<file path="src/rtl/lp_audio_pkg.sv">
// Shared constants and types for the launchpad audio sample path.
// The address/data widths are also used by the sample BRAM instance.
package lp_audio_pkg;

    localparam int ADDR_W = 18;
    localparam int DATA_W = 10;

    typedef enum logic [1:0] {
        S_IDLE   = 2'd0,
        S_RECORD = 2'd1,
        S_PLAY   = 2'd2
    } ctrl_state_t;

endpackage

</file>
<file path="src/rtl/sample_rec_ctrl.sv">
// Record/playback sequencer that owns the single port of the sample BRAM.
// Recording writes one sample per strobe; playback reads one sample per
// strobe and presents it two edges after the address is driven.
module sample_rec_ctrl
    import lp_audio_pkg::*;
#(
    parameter int ADDR_W = lp_audio_pkg::ADDR_W,
    parameter int DATA_W = lp_audio_pkg::DATA_W,
    parameter int LOOP   = 1
) (
    input  logic              Clk,
    input  logic              Reset,
    input  logic              rec_start,
    input  logic              rec_stop,
    input  logic              play_start,
    input  logic              play_stop,
    input  logic              sample_tick,
    input  logic [DATA_W-1:0] mic_data,
    output logic              ram_we,
    output logic [ADDR_W-1:0] ram_addr,
    output logic [DATA_W-1:0] ram_wdata,
    input  logic [DATA_W-1:0] ram_rdata,
    output logic [DATA_W-1:0] play_data,
    output logic              play_valid,
    output logic              recording,
    output logic              playing,
    output logic [ADDR_W:0]   rec_len
);

    // rec_len is one bit wider than the pointers so a completely full
    // memory (2^ADDR_W samples) is representable.
    localparam logic [ADDR_W:0] LEN_ONE  = (ADDR_W+1)'(1);
    localparam logic [ADDR_W:0] LEN_FULL = {1'b1, {ADDR_W{1'b0}}};

    ctrl_state_t       state_q;
    logic [ADDR_W-1:0] wr_ptr_q;
    logic [ADDR_W-1:0] rd_ptr_q;
    logic [ADDR_W:0]   rec_len_q;
    // Bit 0: address cycle of an issued read, bit 1: BRAM data cycle.
    logic [1:0]        inflight_q;
    // Set when the final read of a non-looping take is in flight.
    logic              last_q;

    logic              ram_we_q;
    logic [ADDR_W-1:0] ram_addr_q;
    logic [DATA_W-1:0] ram_wdata_q;
    logic [DATA_W-1:0] play_data_q;
    logic              play_valid_q;
    logic              recording_q;
    logic              playing_q;

    logic              rd_last_d;
    logic              rd_issue_d;
    logic [ADDR_W:0]   rec_len_d;

    // Derived conditions: last address of the take, read issue, length increment.
    always_comb begin
        rd_last_d  = ({1'b0, rd_ptr_q} == (rec_len_q - LEN_ONE));
        rd_issue_d = sample_tick && (inflight_q == 2'b00) && !last_q;
        rec_len_d  = rec_len_q + LEN_ONE;
    end

    // Sequencer state machine with all outputs registered.
    always_ff @(posedge Clk) begin
        if (Reset) begin
            state_q      <= S_IDLE;
            wr_ptr_q     <= '0;
            rd_ptr_q     <= '0;
            rec_len_q    <= '0;
            inflight_q   <= 2'b00;
            last_q       <= 1'b0;
            ram_we_q     <= 1'b0;
            ram_addr_q   <= '0;
            ram_wdata_q  <= '0;
            play_data_q  <= '0;
            play_valid_q <= 1'b0;
            recording_q  <= 1'b0;
            playing_q    <= 1'b0;
        end else begin
            // Write strobe and valid pulse are single-cycle by default.
            ram_we_q     <= 1'b0;
            play_valid_q <= 1'b0;

            case (state_q)
                S_IDLE: begin
                    // Record beats play when both are requested together.
                    if (rec_start) begin
                        state_q     <= S_RECORD;
                        recording_q <= 1'b1;
                        wr_ptr_q    <= '0;
                        rec_len_q   <= '0;
                    end else if (play_start && (rec_len_q != '0)) begin
                        state_q    <= S_PLAY;
                        playing_q  <= 1'b1;
                        rd_ptr_q   <= '0;
                        inflight_q <= 2'b00;
                        last_q     <= 1'b0;
                    end
                end

                S_RECORD: begin
                    // A stop coincident with a tick wins; that tick is lost.
                    if (rec_stop) begin
                        state_q     <= S_IDLE;
                        recording_q <= 1'b0;
                    end else if (sample_tick) begin
                        ram_we_q    <= 1'b1;
                        ram_addr_q  <= wr_ptr_q;
                        ram_wdata_q <= mic_data;
                        wr_ptr_q    <= wr_ptr_q + 1'b1;
                        rec_len_q   <= rec_len_d;
                        // Memory full: stop rather than overwrite the start.
                        if (rec_len_d == LEN_FULL) begin
                            state_q     <= S_IDLE;
                            recording_q <= 1'b0;
                        end
                    end
                end

                S_PLAY: begin
                    if (play_stop) begin
                        // Abandon any read in flight without a valid pulse.
                        state_q    <= S_IDLE;
                        playing_q  <= 1'b0;
                        inflight_q <= 2'b00;
                        last_q     <= 1'b0;
                    end else begin
                        inflight_q <= {inflight_q[0], rd_issue_d};
                        if (rd_issue_d) begin
                            ram_addr_q <= rd_ptr_q;
                            if (rd_last_d) begin
                                rd_ptr_q <= '0;
                                last_q   <= (LOOP == 0);
                            end else begin
                                rd_ptr_q <= rd_ptr_q + 1'b1;
                            end
                        end
                        if (inflight_q[1]) begin
                            play_data_q  <= ram_rdata;
                            play_valid_q <= 1'b1;
                            // Non-looping take ends as its last sample is presented.
                            if (last_q) begin
                                state_q   <= S_IDLE;
                                playing_q <= 1'b0;
                                last_q    <= 1'b0;
                            end
                        end
                    end
                end

                default: begin
                    state_q     <= S_IDLE;
                    recording_q <= 1'b0;
                    playing_q   <= 1'b0;
                end
            endcase
        end
    end

    assign ram_we     = ram_we_q;
    assign ram_addr   = ram_addr_q;
    assign ram_wdata  = ram_wdata_q;
    assign play_data  = play_data_q;
    assign play_valid = play_valid_q;
    assign recording  = recording_q;
    assign playing    = playing_q;
    assign rec_len    = rec_len_q;

endmodule

</file>
<file path="config.mk">
export PLATFORM = ihp-sg13g2
export DESIGN_NAME = sample_rec_ctrl
export DESIGN_NICKNAME = d
export VERILOG_FILES = /design/src/rtl/lp_audio_pkg.sv /design/src/rtl/sample_rec_ctrl.sv
export SDC_FILE = /design/constraint.sdc
export NUM_CORES = 1
export LEC_CHECK = 0
export BUFFER_PORTS_ARGS = -buffer_cell sg13g2_buf_1
export CAP_MARGIN = 20
export CORE_ASPECT_RATIO = 1.1
export CORE_UTILIZATION = 59
export CTS_BUF_LIST = sg13g2_buf_8
export DETAILED_ROUTE_END_ITERATION = 8
export GPL_TIMING_DRIVEN = 0
export PLACE_DENSITY = 0.83
export SYNTH_ARGS = -nofsm -noshare
export SYNTH_HDL_FRONTEND = slang
export SYNTH_SLANG_ARGS = --single-unit
</file>
<file path="constraint.sdc">
create_clock -name Clk -period 2.6 [get_ports Clk]
set_clock_uncertainty 0.15 [all_clocks]
set_input_delay 0.26 -clock Clk [delete_from_list [all_inputs] [get_ports Clk]]
set_output_delay 0.26 -clock Clk [all_outputs]
set_load 0.01 [all_outputs]
</file>
==> results of run 1 <==
==> worst max path at each step <==
| stage | from | end | slack (ns) |
|---|---|---|---|
| after global routing | rec_len[2] | rd_ptr_q[0] | 0.0003 |
| after CTS | rec_len[2] | rd_ptr_q[0] | 0.006 |
| after global placement | rec_len[2] | rd_ptr_q[16] | 0.39 |
| after floorplan | rec_len[2] | rd_ptr_q[0] | 0.53 |
| final | rec_len[2] | rd_ptr_q[0] | 0.12 |
| after detailed placement | rec_len[2] | rd_ptr_q[16] | 0.03 |
==> critical path, cell delays in order (launching register included) <==
cell and delay (ns):
dfrbpq_1 0.22, buf_16 0.10, or4_1 0.18, buf_1 0.13
or4_1 0.20, buf_1 0.16, nor3_2 0.16, mux2_1 0.19
mux2_1 0.12, nor4_2 0.13, buf_2 0.11, buf_1 0.15
buf_4 0.15, buf_2 0.13, nor3_1 0.07
==> layer usage <==
layer | global-route usage | vias up | part of all wire
Metal4 | 0.00333 | 6 | 0.056
Metal3 | 0.155 | 209 | 0.41
Metal2 | 0.276 | 2300 | 0.53
Metal1 | - | 2682 | -
Metal5 | 0 | - | 0.0015
==> sequential cells by signal, indices dropped and copies added, names as in the netlist <==
signal and cells:
state_q 2, inflight_q 2, rec_len 19, last_q 1, rd_ptr_q 18, playing 1, ram_addr 18, ram_wdata 10
play_valid 1, play_data 10, wr_ptr_q 18, ram_we 1, recording 1
==> where the power goes <==
part	internal, mW	switching [mW]
clock network	0.488	0.393
registers	2.14	0.00541
logic	0.0426	0.0914
total	2.68	0.490
==> cells by family after synthesis <==
logic type,synth area share
other cells,0.000695
flops,0.479
xor+xnor,0.0778
compound gates,0.0754
mux,0.0436
buf+inv,0.0639
simple gates,0.260
==> final cells by class <==
class                      count  area [um2]  share of cell area
timing repair buffer         123         896              0.0714
inverter                      16        87.1             0.00694
tie                          102         740              0.0590
sequential                   102        5000               0.398
multi-input combinational    470        4800               0.382
buffer                        64         581              0.0462
clock buffer                  17         401              0.0319
clock inverter                10        54.4             0.00434
==> cell usage after synthesis, drive strengths merged (9+ instances only) <==
cell type | n | area (um2)
a21oi | 45 | 408
and2 | 12 | 109
buf | 64 | 581
dfrbpq | 102 | 5000
inv | 16 | 87.1
mux2 | 23 | 417
nand2 | 65 | 472
nand3 | 14 | 127
nand3b | 9 | 114
nand4 | 18 | 196
nor2 | 88 | 639
nor2b | 12 | 109
nor3 | 56 | 508
nor4 | 11 | 152
o21ai | 17 | 154
xnor2 | 24 | 348
xor2 | 32 | 464
==> through the flow <==
stage	instances	setup WS, ns	total power [mW]
finish	904	0.124	3.17
global route	904	0.000340	3.26
CTS	901	0.00603	3.18
detailed placement	874	0.0277	2.30
global placement	840	0.393	2.29
floorplan	754	0.526	2.25
==> timing repair <==
item | in CTS | in global routing
cloned | 0 | 0
gates resized for setup | 1 | 3
setup endpoints to repair | 2 | 8
setup buffers | 0 | 3
pin swaps | 0 | 1
hold buffers | 0 | 0
==> flow_summary.ini, run 1 <==
[synth]
ys_types = 33
ys_warn_count = 1
ys_seq_area_frac = 0.479
ys_seq_elements = 102
synth_area_mm2 = 0.0104
synthCells = 653
synth_ff_type = dfrbpq_1
avgSynthCellArea_um2 = 16.0

[placement]
routabilityCongestion = 0.540
hpwl_mm = 17.2
placedInstanceArea_mm2 = 0.0120
port_buffers = 86

[drt]
viasPerCell = 5.75
drc = 0
drt_wl_total_mm = 21.6
first_pass_iters = 4
wl_metal2_mm = 11.4
wl_metal4_mm = 1.22
vias = 5197
ant_nets = 0
wl_per_cell_um = 23.8
drt_iter0_markers = 412
wl_metal3_mm = 8.94

[timing]
min_period_over_period = 0.952
drv_fanout = 1
setup_viol = 0
worst_pin_slew_ns = 0.387
setup-tns-final_ns = 0
hold_ws_ns = 0.0404
slew_viol_final = 0
fmax_mhz = 404
rsz0062_at_grt = false
min_period_ns = 2.48
timing_hold_violations_final = 0
timing.slew.headroom = 0.845

[worst_setup_path]
r2r_end = rd_ptr_q[0]
crit_fanout = 8
arrival_ns = 2.44
start_kind = flip-flop
end_kind = flip-flop
crit_type = reg2reg
reg2reg_slack_ns = 0.12
r2r.worst_path.cells = 14
r2r-start = rec_len[2]
worstPathRequired_ns = 2.56

[grt]
grt_max_degree = 17
gr-total-overflow = 0
grt_pass1_vias = 5203
grt_pass1_wl_mm = 34.0
antenna_found_initial = 0
grt_usage = 0.105

[hold_path]
min-delay-start = mic_data[9]
hold_path_class = in2reg
whs_endpoint = ram_wdata[9]
min_path_cells = 3

[clock_tree]
cts.clk_slew.worst_paths_ns = 0.03
cts_tree = built
clkLatencyLatePin_ns = 0.24
clock-sinks = 102
clockBufferDepth = 2
cts.htree.levels = 4
cts_buffers = 17
clock-root-buffer = buf_8

[floorplanning]
core-area_mm2 = 0.0172
start_util = 0.608
die_area_mm2 = 0.0282
nWellTaps = 0
row_count = 36
io_pins = 88
dieHeight_um = 175
fp.dieW_um = 162

[power_and_ir_drop]
power_density_mw_per_mm2 = 252
p_leak_nw = 351
ir_drop_mv = 6.67

[finish]
fin_nets = 923
mostFrequentLayoutCells = buf_1 (174), dfrbpq_1 (102), tiehi (102)
finish.instance_area_mm2 = 0.0126
fillers = 788
antenna_cells = 0
mostFrequentLayoutCell = buf_1
drive_above_1_share = 0.0398
final_util = 0.731
syn2layout_area_growth_pct = 20.2

[job]
maxCapViolCount = 0

[run_status]
violations = max-fanout violations
status = finished, violations left
(Power assumes the default switching activity.)
==> run 2: changes to the inputs <==
- CELL_PAD_IN_SITES_DETAIL_PLACEMENT: unset -> 2
- CELL_PAD_IN_SITES_GLOBAL_PLACEMENT: unset -> 2
- CORE_UTILIZATION: 59 -> 39
- HOLD_SLACK_MARGIN: unset -> 0.06
- PLACE_DENSITY: 0.83 -> unset
- PLACE_DENSITY_LB_ADDON: unset -> 0.08
==> run 2 against run 1 <==
Effect of this change:
- the flow still finishes with violations (max-fanout violations)
- via count up 0.67%
- count of clock-buffer cells in the layout unchanged
- maximum frequency is 0.58% higher
- first-iteration DRC count down 43%
- cell count grew 2.0%
- critical path depth shrank 1
- critical path type unchanged
==> flow_summary.ini, run 2 (synthesized netlist as in run 1, its figures left out) <==
[clock_tree]
clockBufferDepth = 2
cts_tree = built
clkLatencyLatePin_ns = 0.25
clock-root-buffer = buf_8
clock-sinks = 102
cts.htree.levels = 4
cts_buffers = 17
cts.clk_slew.worst_paths_ns = 0.04

[timing]
rsz0062_at_grt = false
min_period_over_period = 0.947
min_period_ns = 2.46
drv_fanout = 1
slew_viol_final = 0
setup_viol = 0
worst_pin_slew_ns = 0.412
fmax_mhz = 406
setup-tns-final_ns = 0
timing.slew.headroom = 0.836
timing_hold_violations_final = 0
hold_ws_ns = 0.0923

[drt]
viasPerCell = 5.67
ant_nets = 0
wl_metal2_mm = 15.7
vias = 5232
drc = 0
first_pass_iters = 4
wl_metal3_mm = 11.1
drt_iter0_markers = 234
wl_metal4_um = 722
wl_per_cell_um = 29.9
drt_wl_total_mm = 27.6

[power_and_ir_drop]
power.total_mw = 3.23
ir_drop_mv = 3.31
power_density_mw_per_mm2 = 251
p_leak_nw = 880

[floorplanning]
dieHeight_um = 207
start_util = 0.395
row_count = 45
core-area_mm2 = 0.0265
die_area_mm2 = 0.0395
nWellTaps = 0
io_pins = 88
fp.dieW_um = 191

[finish]
antenna_cells = 0
drive_above_1_share = 0.0412
final_util = 0.487
largest_register_ffs = 19
syn2layout_area_growth_pct = 23.4
mostFrequentLayoutCell = buf_1
fin_nets = 941
mostFrequentLayoutCells = buf_1 (171), dfrbpq_1 (102), tiehi (102)

[worst_setup_path]
critical-path-top-delay-family = simple AND/OR/NAND/NOR gates
crit_fanout = 8
cpMostUsedCell = buf_2
start_kind = flip-flop
cp_slowest_cell = or4_1
path_cells = buf_16 > or4_1 > buf_1 > or4_1 > nor3_2 > mux2_1 > mux2_1 > nor4_2 > buf_2 > buf_2 > buf_4 > buf_2 > nor3_1
crit_buf_inv = 6
worstPathRequired_ns = 2.56
arrival_ns = 2.42
crit_type = reg2reg
reg2reg_slack_ns = 0.14
end_kind = flip-flop
cpPeakStageDelay_ns = 0.34

[grt]
gr-total-overflow = 0
grt_max_degree = 17
grt_pass1_vias = 5792
grt_pass1_wl_mm = 42.1
antenna_found_initial = 0
grt_usage = 0.0959

[job]
maxCapViolCount = 0

[run_status]
violations = max-fanout violations
status = finished, violations left

[hold_path]
hold_path_class = in2reg

[placement]
port_buffers = 86
hpwl_mm = 21.2
routabilityCongestion = 0.541
[run 2: per-stage QoR]
| stage | area [um2] | cells | worst slack [ns] |
|---|---|---|---|
| final | 12900 | 922 | 0.138 |
| after global routing | 12900 | 922 | 0.00671 |
| after CTS | 12800 | 921 | 0.0203 |
| after detailed placement | 12000 | 874 | -0.105 |
| after global placement | 11800 | 840 | 0.348 |
| after floorplan | 11200 | 754 | 0.526 |
[run 2: timing repair]
item / in CTS / in global routing
hold endpoints to repair: 20 / 0
hold buffers: 20 / 0
endpoints found under the setup margin: 8 / 8
resized for setup: 3 / 3
pin swaps: 0 / 1
setup buffers: 0 / 2
[run 2: path summary, 6_finish.rpt]
check / from / to / depth (start not counted)
worst min-delay path: Reset / ram_addr[17] / 2
worst max register to register: rec_len[2] / rd_ptr_q[15] / 13
worst min register to register: ram_wdata[8] / ram_wdata[8] / 2
worst max-delay path: rec_len[2] / rd_ptr_q[15] / 13
[run 2: report_power, final]
group	internal, mW	switching, mW	total (mW)
Sequential	2.14	0.00588	2.15
Clock	0.489	0.429	0.919
Combinational	0.0587	0.104	0.163
Total	2.69	0.539	3.23
[run 2: metal layers]
metal,GRT usage,share of wire,vias up
Metal5,0,0,-
Metal4,0.00284,0.026,2
Metal3,0.140,0.40,80
Metal2,0.254,0.57,2434
Metal1,-,-,2716
[run 2: cell type report]
type                    instances  area [um2]
plain buffers                  63         573
clock inverters                10        54.4
flip-flops and latches        102        5000
tie cells                     102         740
fillers                      1748       13600
clock buffers                  17         401
inverters                      16        87.1
repair buffers                142        1220
multi-input cells             470        4810
[run 2: worst register-to-register path, delay by kind of cell, from the launching register on]
family / cells / stage delay, ns
buffers and inverters: 6 / 0.73
DFF: 1 / 0.22
muxes: 2 / 0.33
and+or+nand+nor: 5 / 0.91
==> run 3: changes to the inputs <==
- SETUP_SLACK_MARGIN: unset -> 0.4
- clock period: 2.6 -> 2.32 ns (I/O delays scaled with it)
==> run 3 against run 2 <==
Effect of this change:
- the flow still finishes with violations (max-fanout violations)
- critical path type unchanged
- total power is 12% higher
- die area stayed put
- first-iteration DRC count is 63% higher
- maximum frequency is 15% higher
- clock power is 11% higher
- worst setup slack better by 0.034 ns
- combinational power is 20% higher
==> flow_summary.ini, run 3 (synthesized netlist as in run 1, its figures left out) <==
[run_status]
status = finished, violations left
violations = max-fanout violations

[finish]
multiInputGateArea_mm2 = 0.00500
syn2layout_area_growth_pct = 30.8
mostFrequentLayoutCells = buf_1 (172), tiehi (102), dfrbpq_1 (99)
ff_latch_area_mm2 = 0.00500
fillers = 1693
antenna_cells = 0
drive_above_1_share = 0.108
final_util = 0.516
fin_nets = 977
finish.instance_area_mm2 = 0.0137
mostFrequentLayoutCell = buf_1
largest_register_ffs = 19

[floorplanning]
io_pins = 88
core-area_mm2 = 0.0265
start_util = 0.395
fp.dieW_um = 191
die_area_mm2 = 0.0395
nWellTaps = 0
dieHeight_um = 207
row_count = 45

[clock_tree]
cts.htree.levels = 4
clock-root-buffer = buf_8
cts_tree = built
cts_buffers = 17
cts.clk_slew.worst_paths_ns = 0.04
clock-sinks = 102
clkLatencyLatePin_ns = 0.24
clockBufferDepth = 2

[worst_setup_path]
start_kind = flip-flop
arrival_ns = 2.10
worstPathRequired_ns = 2.27
crit_type = reg2reg
cp_slowest_cell = mux4_1
crit_fanout = 8
cpMostUsedCell = buf_16
path_cells = buf_16 > or4_1 > buf_8 > buf_1 > nor4_2 > buf_2 > mux4_1 > a21oi_1 > nor4_2 > buf_2 > buf_8 > buf_16 > buf_16 > nor3_2
end_kind = flip-flop
cpPeakStageDelay_ns = 0.24
reg2reg_slack_ns = 0.17

[drt]
drt_iter0_markers = 381
wl_per_cell_um = 30.1
wl_metal3_mm = 11.4
vias = 5462
drc = 0
wl_metal2_mm = 16.8
wl_metal4_um = 600
ant_nets = 0
viasPerCell = 5.70
first_pass_iters = 4
drt_wl_total_mm = 28.8

[timing]
setup_viol = 0
drv_fanout = 1
worst_pin_slew_ns = 0.307
timing.slew.headroom = 0.878
rsz0062_at_grt = true
min_period_over_period = 0.926
min_period_ns = 2.15
slew_viol_final = 0
timing_hold_violations_final = 0
fmax_mhz = 466
setup-tns-final_ns = 0

[job]
maxCapViolCount = 0

[grt]
grt_pass1_vias = 5849
gr-total-overflow = 0
antenna_found_initial = 0
grt_max_degree = 17
grt_usage = 0.0978
grt_pass1_wl_mm = 43.4

[placement]
hpwl_mm = 21.5
placedInstanceArea_mm2 = 0.0121
port_buffers = 86
routabilityCongestion = 0.561

[power_and_ir_drop]
power_density_mw_per_mm2 = 265
p_leak_nw = 849
ir_drop_mv = 6.68

[hold_path]
hold_path_class = in2reg
-- run 3: cell types whose count changed in the layout (fill, tap and decap cells not counted), moves of 3 or more --
cell,previous run,this run
nor3_1,55,36
nor3_2,1,20
buf_2,7,25
buf_8,20,32
buf_4,3,6
dfrbpq_1,102,99
dfrbpq_2,0,3
-- run 3: power by group --
part	internal (mW)	switching [mW]
clock network	0.548	0.471
registers	2.40	0.00669
logic	0.0747	0.121
-- run 3: final timing paths --
kind / start / end / cells past startpoint
setup / recovery: rec_len[2] / rd_ptr_q[16] / 14
hold / removal: Reset / ram_addr[0] / 2
setup reg to reg: rec_len[2] / rd_ptr_q[16] / 14
hold reg to reg: play_data[8] / play_data[8] / 2
-- run 3: per-layer routing --
layer | vias up | share of wire | global-route usage
Metal2 | 2594 | 0.58 | 0.261
Metal4 | 0 | 0.021 | 0.00193
Metal5 | - | 0 | 0
Metal3 | 80 | 0.40 | 0.142
Metal1 | 2788 | - | -
-- run 3: repair_timing --
action / CTS / global route
gates resized for setup: 50 / 32
pin swaps: 21 / 16
setup endpoints to repair: 50 / 40
endpoints found under the hold margin: 20 / 0
setup buffers: 20 / 17
hold buffers: 20 / 0
gates cloned: 0 / 0
-- run 3: critical path, delay by kind of cell, from the launching register on --
family,cells,cell delay (ns)
multiplexers,1,0.24
flip-flops,1,0.20
AO/OA/AOI/OAI,1,0.13
buffers and inverters,8,0.73
AND/OR/NAND/NOR,4,0.56
-- run 3: area by class of cell --
| type | count | area share |
|---|---|---|
| flip-flops and latches | 102 | 0.366 |
| inverters | 16 | 0.00638 |
| multi-input cells | 470 | 0.366 |
| repair buffers | 177 | 0.122 |
| tie cells | 102 | 0.0542 |
| clock buffers | 17 | 0.0294 |
| plain buffers | 64 | 0.0519 |
| clock inverters | 10 | 0.00398 |
-- run 3: through the flow --
stage / std cells / power [mW] / setup WS [ns] / hold slack [ns]
3_5_place_dp: 874 / 2.59 / -0.391 / 0.138
5_1_grt: 958 / 3.73 / 0.106 / 0.0893
6_report: 958 / 3.63 / 0.172 / 0.0822
3_3_place_gp: 840 / 2.57 / 0.148 / 0.132
4_1_cts: 941 / 3.63 / 0.189 / 0.0750
2_1_floorplan: 754 / 2.52 / 0.419 / 0.115
